[src/rtl/arbiter_types.sv]
// Shared types for the instruction/data memory arbiter: FSM states, grant
// identity and the captured request bundle.
package arbiter_types;

  typedef enum logic [1:0] {
    IDLE,
    SERVE_I,
    SERVE_D
  } arb_state_t;

  typedef enum logic {
    GRANT_I,
    GRANT_D
  } arb_grant_t;

  typedef struct packed {
    logic [31:0] addr;
    logic        rd;
    logic        wr;
    logic [3:0]  wmask;
    logic [31:0] wdata;
  } arb_req_t;

endpackage

[src/rtl/arb_req_reg.sv]
// Capture register for the granted request bundle (address, rd/wr, wmask,
// wdata); loads only when a grant is issued.
module arb_req_reg
  import arbiter_types::*;
(
  input  logic     clk,
  input  logic     rst,
  input  logic     load_i,
  input  arb_req_t req_i,
  output arb_req_t req_o
);

  arb_req_t req_q;

  always_ff @(posedge clk or posedge rst) begin
    if (rst) begin
      req_q <= '0;
    end else if (load_i) begin
      req_q <= req_i;
    end
  end

  assign req_o = req_q;

endmodule

[src/rtl/mem_arbiter.sv]
// Two-master (imem/dmem) to single-port memory arbiter. The granted request
// is captured and replayed to memory until mem_resp; response is same-cycle.
module mem_arbiter
  import arbiter_types::*;
#(
  parameter int FAIR = 1
) (
  input  logic        clk,
  input  logic        rst,
  input  logic [31:0] imem_address,
  input  logic        imem_read,
  output logic [31:0] imem_rdata,
  output logic        imem_resp,
  input  logic [31:0] dmem_address,
  input  logic        dmem_read,
  input  logic        dmem_write,
  input  logic [3:0]  dmem_wmask,
  input  logic [31:0] dmem_wdata,
  output logic [31:0] dmem_rdata,
  output logic        dmem_resp,
  output logic [31:0] mem_address,
  output logic        mem_read,
  output logic        mem_write,
  output logic [3:0]  mem_wmask,
  output logic [31:0] mem_wdata,
  input  logic [31:0] mem_rdata,
  input  logic        mem_resp
);

  arb_state_t state_q;
  arb_grant_t last_grant_q;
  arb_grant_t grant;
  logic       grant_v;
  logic       i_req;
  logic       d_req;
  arb_req_t   req_d;
  arb_req_t   req_q;

  always_comb begin
    i_req   = imem_read;
    d_req   = dmem_read | dmem_write;
    grant_v = (state_q == IDLE) && (i_req || d_req);
    grant   = GRANT_I;
    if (i_req && d_req) begin
      if (FAIR != 0) begin
        grant = (last_grant_q == GRANT_I) ? GRANT_D : GRANT_I;
      end else begin
        grant = GRANT_D;
      end
    end else if (d_req) begin
      grant = GRANT_D;
    end

    req_d = '0;
    if (grant == GRANT_D) begin
      // Simultaneous read+write from dmem is issued as a write only.
      req_d.addr  = dmem_address;
      req_d.wr    = dmem_write;
      req_d.rd    = dmem_read & ~dmem_write;
      req_d.wmask = dmem_wmask;
      req_d.wdata = dmem_wdata;
    end else begin
      req_d.addr = imem_address;
      req_d.rd   = 1'b1;
    end
  end

  arb_req_reg u_req_reg (
    .clk    (clk),
    .rst    (rst),
    .load_i (grant_v),
    .req_i  (req_d),
    .req_o  (req_q)
  );

  always_ff @(posedge clk or posedge rst) begin
    if (rst) begin
      state_q      <= IDLE;
      last_grant_q <= GRANT_I;
    end else begin
      case (state_q)
        IDLE: begin
          if (grant_v) begin
            state_q      <= (grant == GRANT_D) ? SERVE_D : SERVE_I;
            last_grant_q <= grant;
          end
        end
        SERVE_I, SERVE_D: begin
          if (mem_resp) begin
            state_q <= IDLE;
          end
        end
        default: state_q <= IDLE;
      endcase
    end
  end

  // Memory side replays only the captured request; strobes vanish outside service.
  assign mem_address = req_q.addr;
  assign mem_wmask   = req_q.wmask;
  assign mem_wdata   = req_q.wdata;
  assign mem_read    = (state_q != IDLE) & req_q.rd;
  assign mem_write   = (state_q != IDLE) & req_q.wr;

  assign imem_resp   = (state_q == SERVE_I) & mem_resp;
  assign dmem_resp   = (state_q == SERVE_D) & mem_resp;
  assign imem_rdata  = imem_resp ? mem_rdata : '0;
  assign dmem_rdata  = dmem_resp ? mem_rdata : '0;

endmodule

[config.mk]
export PLATFORM = asap7
export DESIGN_NAME = mem_arbiter
export DESIGN_NICKNAME = d
export VERILOG_FILES = /design/src/rtl/arbiter_types.sv /design/src/rtl/arb_req_reg.sv /design/src/rtl/mem_arbiter.sv
export SDC_FILE = /design/constraint.sdc
export NUM_CORES = 1
export LEC_CHECK = 0
export ABC_AREA = 1
export BUFFER_PORTS_ARGS = -buffer_cell BUFx2_ASAP7_75t_R
export CAP_MARGIN = 5
export CORE_MARGIN = 2
export CORE_UTILIZATION = 53
export CORNER = TC
export DETAILED_ROUTE_END_ITERATION = 16
export PLACE_DENSITY = 0.87
export SETUP_SLACK_MARGIN = 15.0
export SYNTH_ARGS = -nofsm -noshare
export SYNTH_HDL_FRONTEND = slang
export SYNTH_SLANG_ARGS = --single-unit
[constraint.sdc]
# times in ps, capacitances in fF
create_clock -name clk -period 585 [get_ports clk]
set_input_delay 58.5 -clock clk [delete_from_list [all_inputs] [get_ports clk]]
set_output_delay 58.5 -clock clk [all_outputs]
set_load 5 [all_outputs]
==> impl_summary.log, run 1 <==
INFO  metric post_cts_hold_fix_bufs = 0
INFO  metric hpwl = 1703 um
INFO  metric power_switching = 0.5362 mW
INFO  metric nature_of_the_critical_path_startpoint = flop
INFO  metric critical_path_buf_inv_count = 2
INFO  metric rr_worst_depth = 4
INFO  metric synth-warning-count = 1
INFO  metric grt_max_degree = 72
INFO  metric cts_post_setup_buffers_inserted = 0
INFO  metric numPlacedInstances = 971
INFO  metric drv.max_cap_violation_count = 0
INFO  metric crit_path_depth = 4
INFO  metric m2Wirelength = 676 um
INFO  metric setup.worst_path.start = state_q[0]
INFO  metric synth.most_common_cell = OAI21x1
INFO  metric combinational_share_of_power = 64.2%
INFO  metric min-delay-path-class = input port to flop
INFO  metric netlist_instances = 638
INFO  metric initial_cell_density_of_the_core = 54.50%
INFO  metric gr-total-overflow = 0
INFO  metric drcViolationCount = 0
INFO  metric drt_first_pass_iters = 4
INFO  metric critPathTopFamily = simple AND/OR/NAND/NOR gates
INFO  metric filler_cell_count = 757
INFO  metric detailroute.via_count = 5875
INFO  metric timing.critical_path.fanout_max = 33
INFO  metric syn_area_per_cell = 0.1173 um2
INFO  metric clock_tree.buffer_depth = 2
INFO  metric p_clk_share = 10.1%
INFO  metric endpoint_kind = output pin
INFO  metric worst_skew_pair.late_latency = 64 ps
INFO  metric area_of_the_core_region = 137.3 um2
INFO  metric grt_setup_unrepaired = no
INFO  metric r2r_setup_slack = 222 ps
INFO  metric detail_route.wirelength = 2070 um
INFO  metric area.sequential = 27.67 um2
INFO  metric total_leakage_power = 69.21 nW
INFO  metric final_antenna_net_count = 0
INFO  metric timing_worst_slew_pin_value = 249.1 ps
INFO  metric fin_cells = 987
INFO  metric cts.clk_slew.worst_paths = 24 ps
INFO  metric power-per-cell-area = 10930 nW/um2
INFO  metric worstReg2RegStart = last_grant_q
INFO  metric cts_sinks = 73
INFO  metric sequentialPowerShare = 25.7%
INFO  metric cts_buf_count = 9
INFO  metric hold_viol = 0
INFO  metric final_nets = 1034
INFO  metric post-route-util = 69.25%
INFO  metric dr_wl_m3 = 843 um
INFO  metric worstSetupEndpoint = imem_rdata[7]
INFO  metric cp.required = 527 ps
INFO  metric fin_hold_ws = 8.836 ps
INFO  metric wl_per_cell = 2.097 um
INFO  metric critPathKind = flop to output pin
INFO  metric totalNegativeSetupSlack = 0 ps
INFO  metric async_reset_ff_share = 100.0%
INFO  metric timing.critical_path.slowest_cell_delay = 105 ps
INFO  metric synthDistinctLibCells = 18
INFO  metric worst_ir_drop_vdd = 0.004366 V
INFO  metric postSynth.topFlopCell = DFFASRHQNx1
INFO  metric combined_area_of_the_multi_input_logic_cells = 33.08 um2
INFO  metric grt_pass1_vias = 5417
INFO  metric gpl.final_weighted_congestion = 0.5866
INFO  metric fp.dieArea = 252.2 um2
INFO  metric worst-endpoint-arrival = 356 ps
INFO  metric ant_diodes = 0
INFO  metric timing.rr.end = u_req_reg.req_o[32]
INFO  metric final_layout_size_suffix_gt1_share = 40.51%
INFO  metric synth_top_cells_by_area = DFFASRHQNx1, OAI21x1, BUFx2
INFO  metric cell_internal_pwr = 0.5033 mW
INFO  metric synth_seq_area_share = 36.98%
INFO  metric cts.root.buffer_cell = BUFx4
INFO  metric min_period_over_period = 70.77%
INFO  metric layout-area-overhead-vs-synth = 27.06%
INFO  metric place.port_buffers = 273
INFO  metric first_pass_grt_wire_length = 3057 um
INFO  metric total_power = 1.040 mW
INFO  metric finalMaxSlewViolations = 0
INFO  metric slowest_library_cell_on_the_worst_path = AND3x1
INFO  metric clock_tree.htree_level_count = 3
INFO  metric finalSetupViolCount = 0
INFO  metric synth_area = 74.83 um2
INFO  metric detailedRoute.firstIterationViolations = 116
INFO  metric global_route_usage_sum = 9.722%
INFO  metric postSynthRegisterBits = 73
INFO  metric slew_headroom = 22.15%
INFO  metric netlist.top_cell.by_area = DFFASRHQNx1
INFO  metric std_cell_rows = 43
INFO  metric p_sw_share = 51.58%
INFO  metric max_freq = 2415 MHz
INFO  metric final.min_clock_period = 414.0 ps
INFO  metric via_density_per_instance = 5.952
INFO  metric io_pins = 274
INFO  metric tritoncts = done
INFO  metric final.setup_skew = 4.216 ps
INFO  metric cell_chain_critical_path = INVx1 > AND3x1 > AND2x2 > BUFx2
INFO  metric m4WireLength = 406 um
INFO  metric run_status = finished clean
INFO  metric die_y_extent = 15.88 um
INFO  metric yosys.area.top_type_share = 36.98%
INFO  metric die_width = 15.88 um
INFO  metric cts_resized = 0
INFO  metric synth_top_cells_by_count = OAI21x1, INVx1, BUFx2
cell families after synthesis:
| logic type | share of synthesized area, % |
|---|---|
| compound gates | 27.16 |
| buf+inv | 18.75 |
| other cells | 0.05846 |
| flops | 36.98 |
| simple gates | 17.05 |
flip-flops by register name, summed over array words and instances, names as in the netlist:
name             cells
state_q              2
u_req_reg.req_o     70
last_grant_q         1
cell usage in the layout, fill, tap and decap left out, drive strengths merged:
master / netlist / layout
AND2: 64 / 64
AND3: 2 / 2
AOI21: 1 / 1
BUF: 104 / 292
DFFASRHQN: 73 / 73
INV: 143 / 146
NAND2: 36 / 36
NAND3: 1 / 1
NOR2: 36 / 36
OAI21: 172 / 172
OAI22: 1 / 1
OR3: 4 / 4
TIEHI: 1 / 73
final cells by class:
class | count | share of cell area, %
multi-input combinational | 317 | 34.80
sequential | 73 | 29.11
timing repair buffer | 279 | 21.55
inverter | 143 | 6.640
tie | 73 | 3.358
tap | 86 | 2.638
clock buffer | 13 | 1.656
clock inverter | 3 | 0.2607
power groups by stage:
stage | clock network [mW] | logic, mW | registers [mW]
after floorplan | 0 | 0.593 | 0.270
after global placement | 0 | 0.667 | 0.271
after detailed placement | 0 | 0.672 | 0.272
after CTS | 0.106 | 0.673 | 0.268
after global routing | 0.111 | 0.700 | 0.270
final | 0.105 | 0.667 | 0.267
worst min-delay path: stages:
cell	delay (ps)
BUFx2	15
INVx1	8
OAI21x1	8
how the worst min path moves through the flow:
| stage | from | end | depth (start not counted) |
|---|---|---|---|
| 2_1_floorplan | u_req_reg.req_o[36] | u_req_reg.req_o[36] | 1 |
| 3_3_place_gp | u_req_reg.req_o[36] | u_req_reg.req_o[36] | 1 |
| 3_5_place_dp | u_req_reg.req_o[36] | u_req_reg.req_o[36] | 1 |
| 4_1_cts | dmem_wdata[18] | u_req_reg.req_o[18] | 3 |
| 5_1_grt | dmem_wdata[18] | u_req_reg.req_o[18] | 3 |
| 6_report | dmem_wdata[18] | u_req_reg.req_o[18] | 3 |
routing by layer:
metal | vias up | track usage, % | share of wire (%)
M7 | - | 0 | 0
M6 | 0 | 0 | 0
M5 | 0 | 3.511 | 7.0
M4 | 109 | 8.044 | 20
M3 | 489 | 17.47 | 41
M2 | 2983 | 19.28 | 33
M1 | 2294 | - | -
per-stage QoR:
| stage | worst slack, ps | cell area [um2] |
|---|---|---|
| final | 171.0 | 95.08 |
| after global routing | 154.9 | 95.08 |
| after CTS | 173.7 | 95.08 |
| after detailed placement | 218.0 | 93.25 |
| after global placement | 221.8 | 93.25 |
| after floorplan | 324.5 | 77.97 |
Power figures use the tool's default switching activity.
==> run 2, diff against run 1 <==
- CORE_UTILIZATION: 53 -> 44
- PLACE_DENSITY: 0.87 -> 0.78
- clock period: 585 -> 380 ps (I/O delays scaled with it)
==> impl_summary.log, run 2 (synthesis gave the netlist of run 1 again) <==
INFO  metric std_cell_rows = 47 (+9.3%)
INFO  metric final.min_clock_period = 338.2 ps
INFO  metric cts_sinks = 73 (unchanged)
INFO  metric first_pass_grt_wire_length = 3213 um (+5.1%)
INFO  metric grt_pass1_vias = 5836 (+7.7%)
INFO  metric finalSetupViolCount = 0 (unchanged)
INFO  metric layout-area-overhead-vs-synth = 35.44%
INFO  metric hold_viol = 0 (unchanged)
INFO  metric global_route_usage_sum = 8.802% (-0.92 points)
INFO  metric worst_skew_pair.late_latency = 64 ps (about the same)
INFO  metric worst_ir_drop_vdd = 0.006459 V (+48%)
INFO  metric die_y_extent = 17.04 um (+7.3%)
INFO  metric timing_worst_slew_pin_value = 198.1 ps (-51.06 ps)
INFO  metric worstReg2RegStart = state_q[1]
INFO  metric gpl.final_weighted_congestion = 0.5702 (-2.8%)
INFO  metric cts_buf_count = 9 (unchanged)
INFO  metric run_status = finished clean
INFO  metric flip_flop_count_of_the_largest_register_after_layout = 70 (unchanged)
INFO  metric detailedRoute.firstIterationViolations = 90 (-22%)
INFO  metric detailroute.via_count = 6228 (+6.0%)
INFO  metric sequentialPowerShare = 25.4% (-0.3 points)
INFO  metric cell_internal_pwr = 0.7791 mW (+55%)
INFO  metric min-delay-path-class = input port to flop
INFO  metric m2Wirelength = 704 um (+4.1%)
INFO  metric via_density_per_instance = 5.799 (-2.6%)
INFO  metric clock_tree.buffer_depth = 2 (unchanged)
INFO  metric fin_hold_ws = 4.167 ps (-4.669 ps)
INFO  metric worst-endpoint-arrival = 300 ps (-55 ps)
INFO  metric initial_cell_density_of_the_core = 45.50% (-9.0 points)
INFO  metric final_antenna_net_count = 0 (unchanged)
INFO  metric final.setup_skew = 3.316 ps (-0.9002 ps)
INFO  metric drcViolationCount = 0 (unchanged)
INFO  metric m4WireLength = 428 um (+5.4%)
INFO  metric max_freq = 2957 MHz
INFO  metric gr-total-overflow = 0 (unchanged)
INFO  metric p_sw_share = 51.81% (+0.23 points)
INFO  metric dr_wl_m3 = 882 um (+4.6%)
INFO  metric total_power = 1.617 mW (+56%)
INFO  metric detail_route.wirelength = 2156 um (+4.2%)
INFO  metric cts.root.buffer_cell = BUFx4
INFO  metric power-per-cell-area = 15950 nW/um2 (+46%)
INFO  metric tritoncts = done
INFO  metric endpoint_kind = output pin
INFO  metric hold_path_startpoint = imem_address[30]
INFO  metric nature_of_the_critical_path_startpoint = flop
INFO  metric total_leakage_power = 75.57 nW (+9.2%)
INFO  metric worst_hold_path.num_cells = 5 (+2)
INFO  metric cp.required = 342 ps (-184 ps)
INFO  metric setup.worst_path.start = state_q[1]
INFO  metric drt_first_pass_iters = 4 (unchanged)
INFO  metric hpwl = 1711 um (+0.48%)
INFO  metric wl_per_cell = 2.007 um (-4.3%)
INFO  metric totalNegativeSetupSlack = 0 ps (unchanged)
INFO  metric grt_max_degree = 44 (-39%)
INFO  metric rr_worst_depth = 4 (unchanged)
INFO  metric area_of_the_core_region = 164.5 um2 (+20%)
INFO  metric clock_tree.htree_level_count = 3 (unchanged)
INFO  metric p_clk_share = 9.7% (-0.4 points)
INFO  metric critPathKind = flop to output pin
INFO  metric grt_setup_unrepaired = no
INFO  metric fp.dieArea = 290.4 um2 (+15%)
INFO  metric final_nets = 1113 (+7.6%)
INFO  metric ant_diodes = 0 (unchanged)
INFO  metric final_layout_size_suffix_gt1_share = 45.31% (+4.8 points)
INFO  metric die_width = 17.04 um (+7.3%)
INFO  metric filler_cell_count = 917 (+21%)
INFO  metric slew_headroom = 38.10% (+16 points)
INFO  metric timing.critical_path.fanout_max = 33 (unchanged)
INFO  metric layout.cells.most_common = BUFx2
INFO  metric power_switching = 0.8377 mW (+56%)
INFO  metric min_delay_worst_endpoint = u_req_reg.req_o[68]
INFO  metric timing.rr.end = u_req_reg.req_o[1]
INFO  metric place.port_buffers = 273 (unchanged)
INFO  metric mostFrequentLayoutCells = BUFx2, OAI21x1, INVx1
INFO  metric drv.max_cap_violation_count = 0 (unchanged)
INFO  metric min_period_over_period = 88.99%
INFO  metric cts_resized = 0 (unchanged)
INFO  metric combinational_share_of_power = 64.9% (+0.7 points)
INFO  metric io_pins = 274 (unchanged)
INFO  metric finalMaxSlewViolations = 0 (unchanged)
INFO  metric cts.clk_slew.worst_paths = 26 ps (+2 ps)
INFO  metric r2r_setup_slack = 92 ps (-130 ps)
## run 2: cell types whose count changed in the layout (fill, tap and decap cells not counted)
cell    before  now
BUFx6f       1    5
BUFx10       2    1
BUFx2      274  343
INVx4        2    1
INVx5        0    1
BUFx3        5   10
INVx2        2    3
INVx6        0    1
## run 2: through the flow
step                      instance area [um2]  std cells  utilization, %  setup slack [ps]
after detailed placement                94.49        988           57.46             94.86
after global routing                    101.3       1074           61.62             29.63
after floorplan                         77.97        710               -             136.2
after global placement                  94.49        988           57.46             96.38
after CTS                               101.3       1073           61.58             42.17
final                                   101.3       1074           61.62             41.82
## run 2: what timing repair did
item / in CTS / in global routing
hold buffers: 69 / 1
setup buffers: 0 / 0
hold endpoints to repair: 70 / 1
## run 2: power groups by stage
stage | clock network [mW] | logic (mW) | registers (mW)
2_1_floorplan | 0 | 0.913 | 0.416
3_3_place_gp | 0 | 1.04 | 0.417
3_5_place_dp | 0 | 1.04 | 0.419
4_1_cts | 0.160 | 1.06 | 0.411
5_1_grt | 0.167 | 1.10 | 0.416
6_report | 0.157 | 1.05 | 0.411
## run 2: final cells by class
class,count,area (um2),share of cell area [%]
Tap cell,94,2.741,2.705
Clock inverter,5,0.4520,0.4460
Clock buffer,11,1.298,1.280
Sequential cell,73,27.67,27.31
Timing Repair Buffer,358,26.61,26.26
Tie cell,73,3.193,3.151
Inverter,143,6.299,6.215
Multi-Input combinational cell,317,33.08,32.64
## run 2: how the worst max path moves through the flow
stage,endpoint,slack (ps),cells past startpoint
after floorplan,u_req_reg.req_o[38],136,5
after global placement,u_req_reg.req_o[25],96,6
after detailed placement,u_req_reg.req_o[16],95,6
after CTS,dmem_rdata[0],42,5
after global routing,dmem_rdata[6],30,5
final,dmem_rdata[29],42,5
## run 2: routing by layer
metal / vias to the layer above / GRT usage, % / part of all wire (%)
M2: 3190 / 17.73 / 33
M4: 117 / 6.969 / 20
M5: 2 / 3.397 / 6.5
M7: - / 0 / 0
M1: 2452 / - / -
M3: 467 / 15.60 / 41
M6: 0 / 0 / 0
## run 2: worst max-delay path, stage by stage, from the launching register on
cell and delay (ps):
DFFASRHQNx1 73, INVx1 20, AND3x1 27, BUFx3 42, AND2x2 34, BUFx2 28
==> run 3, diff against run 2 <==
- ABC_AREA: 1 -> unset
- CORE_UTILIZATION: 44 -> 40
- PLACE_DENSITY: 0.78 -> 0.73
==> impl_summary.log, run 3 <==
INFO  metric run_status = finished clean
INFO  metric hold_path_startpoint = dmem_wdata[30]
INFO  metric filler_cell_count = 912 (-0.55%)
INFO  metric mostFrequentLayoutCells = BUFx2, INVx1, DFFASRHQNx1, TIEHIx1, AND2x2
INFO  metric synth_area = 66.49 um2 (-11%)
INFO  metric fin_hold_ws = 3.906 ps (-0.2605 ps)
INFO  metric sequentialPowerShare = 28.3% (+2.9 points)
INFO  metric r2r_setup_slack = 99 ps (+6 ps)
INFO  metric clock_tree.htree_level_count = 3 (unchanged)
INFO  metric postSynth.topFlopCell = DFFASRHQNx1
INFO  metric die_width = 16.89 um (-0.87%)
INFO  metric slowest_library_cell_on_the_worst_path = DFFASRHQNx1
INFO  metric tritoncts = done
INFO  metric final.setup_skew = 3.017 ps (-0.2986 ps)
INFO  metric area_of_the_core_region = 162.4 um2 (-1.2%)
INFO  metric p_sw_share = 45.15% (-6.7 points)
INFO  metric cts.clk_slew.worst_paths = 23 ps (-2 ps)
INFO  metric yosys.area.top_type_share = 41.62% (+4.6 points)
INFO  metric min-delay-path-class = input port to flop
INFO  metric cell_chain_critical_path = INVx1 > AND3x2 > BUFx6f > AND2x2 > BUFx2
INFO  metric gr-total-overflow = 0 (unchanged)
INFO  metric timing.critical_path.fanout_max = 18 (-45%)
INFO  metric worst_hold_path.num_cells = 3 (-2)
INFO  metric grt_pass1_vias = 4933 (-15%)
INFO  metric synth_top_cells_by_count = BUFx2, INVx1, DFFASRHQNx1
INFO  metric initial_cell_density_of_the_core = 40.94% (-4.6 points)
INFO  metric layout.cells.most_common = BUFx2
INFO  metric detailedRoute.firstIterationViolations = 155 (+72%)
INFO  metric gpl.final_weighted_congestion = 0.5757 (+0.96%)
INFO  metric async_reset_ff_share = 100.0% (unchanged)
INFO  metric nature_of_the_critical_path_startpoint = flop
INFO  metric worst_ir_drop_vdd = 0.005686 V (-12%)
INFO  metric timing_worst_slew_pin_value = 160.2 ps (-37.87 ps)
INFO  metric netlist_instances = 537 (-16%)
INFO  metric flip_flop_count_of_the_largest_register_after_layout = 70 (unchanged)
INFO  metric synth-warning-count = 1 (unchanged)
INFO  metric io_pins = 274 (unchanged)
INFO  metric layout-area-overhead-vs-synth = 29.89%
INFO  metric netlist.top_cell.by_area = DFFASRHQNx1
INFO  metric setup_ws = 45.33 ps (+3.509 ps)
INFO  metric power_switching = 0.6873 mW (-18%)
INFO  metric totalNegativeSetupSlack = 0 ps (unchanged)
INFO  metric place_area = 84.33 um2 (-11%)
INFO  metric min_delay_worst_endpoint = u_req_reg.req_o[30]
INFO  metric cts_buf_count = 9 (unchanged)
INFO  metric final_nets = 935 (-16%)
INFO  metric finalMaxSlewViolations = 0 (unchanged)
INFO  metric final_layout_size_suffix_gt1_share = 56.86% (+12 points)
INFO  metric drt_first_pass_iters = 4 (unchanged)
INFO  metric combinational_share_of_power = 61.0% (-3.9 points)
INFO  metric cp.required = 342 ps (about the same)
INFO  metric worstReg2RegStart = state_q[0]
INFO  metric synthDistinctLibCells = 21 (+3)
INFO  metric wl_per_cell = 2.222 um (+11%)
INFO  metric syn_area_per_cell = 0.1238 um2 (+5.6%)
INFO  metric drcViolationCount = 0 (unchanged)
INFO  metric min_period_over_period = 88.07% (-0.92 points)
INFO  metric ant_diodes = 0 (unchanged)
INFO  metric endpoint_kind = output pin
INFO  metric cts_sinks = 73 (unchanged)
INFO  metric max_freq = 2988 MHz (+1.0%)
INFO  metric std_cell_rows = 47 (unchanged)
INFO  metric setup_slack_at_placement = 81.89 ps (-12.97 ps)
INFO  metric detail_route.wirelength = 1991 um (-7.7%)
INFO  metric final.min_clock_period = 334.7 ps (-3.509 ps)
INFO  metric synth.most_common_cell = BUFx2
INFO  metric total_leakage_power = 67.26 nW (-11%)
INFO  metric synth_seq_area_share = 41.62% (+4.6 points)
INFO  metric critical_path_buf_inv_count = 3 (unchanged)
INFO  metric die_y_extent = 16.89 um (-0.87%)
INFO  metric fp.dieArea = 285.3 um2 (-1.7%)
INFO  metric final_antenna_net_count = 0 (unchanged)
INFO  metric critPathKind = flop to output pin
INFO  metric p_clk_share = 10.7% (+1.0 points)
INFO  metric via_density_per_instance = 6.285 (+8.4%)
INFO  metric clock_tree.buffer_depth = 2 (unchanged)
INFO  metric cts.root.buffer_cell = BUFx4
INFO  metric drv.max_cap_violation_count = 0 (unchanged)
INFO  metric finalSetupViolCount = 0 (unchanged)
INFO  metric timing.critical_path.slowest_cell_delay = 72 ps (-2 ps)
INFO  metric place.port_buffers = 273 (unchanged)
INFO  metric grt_max_degree = 63 (+43%)
INFO  metric power-per-cell-area = 17630 nW/um2 (+10%)
INFO  metric slew_headroom = 49.93% (+12 points)
INFO  metric final_area = 86.36 um2 (-15%)
INFO  metric postSynthRegisterBits = 73 (unchanged)
INFO  metric detailroute.via_count = 5631 (-9.6%)
INFO  metric worst-endpoint-arrival = 297 ps (-4 ps)
INFO  metric first_pass_grt_wire_length = 2883 um (-10%)
INFO  metric rr_worst_depth = 4 (unchanged)
INFO  metric grt_setup_unrepaired = no
INFO  metric hold_viol = 0 (unchanged)
INFO  metric hpwl = 1593 um (-6.9%)
INFO  metric global_route_usage_sum = 8.101% (-0.70 points)
INFO  metric critPathTopFamily = buffers and inverters
INFO  metric synth_top_cells_by_area = DFFASRHQNx1, BUFx2, AND2x2
INFO  metric timing.rr.end = u_req_reg.req_o[20]
INFO  metric cell_internal_pwr = 0.8349 mW (+7.2%)
INFO  metric worst_skew_pair.late_latency = 62 ps (-2 ps)
[run 3: layout make-up]
cell class                 count  area, um2  area share, %
inverter                      74      3.251          3.765
clock inverter                 1    0.07290        0.08442
sequential                    73      27.67          32.04
multi-input combinational    282      26.62          30.83
tie                           73      3.193          3.697
clock buffer                  15      1.793          2.077
timing repair buffer         284      21.01          24.33
tap                           94      2.741          3.174
[run 3: worst max path at each step]
| stage | depth (start not counted) | from | slack (ps) | endpoint |
|---|---|---|---|---|
| 2_1_floorplan | 4 | state_q[1] | 146 | dmem_rdata[21] |
| 3_3_place_gp | 5 | dmem_write | 85 | u_req_reg.req_o[25] |
| 3_5_place_dp | 5 | dmem_write | 82 | u_req_reg.req_o[25] |
| 4_1_cts | 5 | state_q[1] | 21 | dmem_rdata[20] |
| 5_1_grt | 5 | state_q[1] | 30 | dmem_rdata[20] |
| 6_report | 5 | state_q[1] | 45 | dmem_rdata[20] |
[run 3: cell families (layout without fill, tap and decap cells)]
logic type | count (synthesis) | count (layout) | share of synthesized area, %
and+or+nand+nor | 140 | 140 | 18.42
AOI/OAI and AO/OA | 142 | 142 | 21.60
DFF | 73 | 73 | 41.62
other | 1 | 73 | 0.06579
buffers and inverters | 181 | 374 | 18.29
[run 3: tightest hold or removal path, cell delays in order]
cell    delay, ps
BUFx2          15
AND3x1         14
AO21x1         17
[run 3: what timing repair did]
action / in CTS / in global routing
setup buffers: 0 / 0
hold buffers: 1 / 1
setup endpoints to repair: 0 / 18
endpoints found under the hold margin: 6 / 1
resized for setup: 0 / 1
[run 3: metal layers]
metal	vias to the layer above	track usage, %	wire [um]	part of all wire, %
M2	2821	17.63	705	35
M1	2095	-	-	-
M3	525	12.31	714	36
M6	0	0	0	0
M5	0	5.740	258	13
M4	190	5.123	313	16
M7	-	0	0	0
[run 3: through the flow]
step                      cells  utilization (%)  total power [mW]
final                       896            53.17             1.522
after global routing        896            53.17             1.581
after CTS                   895            53.12             1.533
after detailed placement    878            51.93             1.372
after global placement      878            51.93             1.368
after floorplan             609                -             1.282
[run 3: power by group through the flow]
stage | logic [mW] | registers (mW) | clock network (mW)
floorplan | 0.851 | 0.431 | 0
global placement | 0.931 | 0.437 | 0
detailed placement | 0.935 | 0.437 | 0
CTS | 0.936 | 0.432 | 0.165
global route | 0.971 | 0.438 | 0.172
finish | 0.929 | 0.431 | 0.163
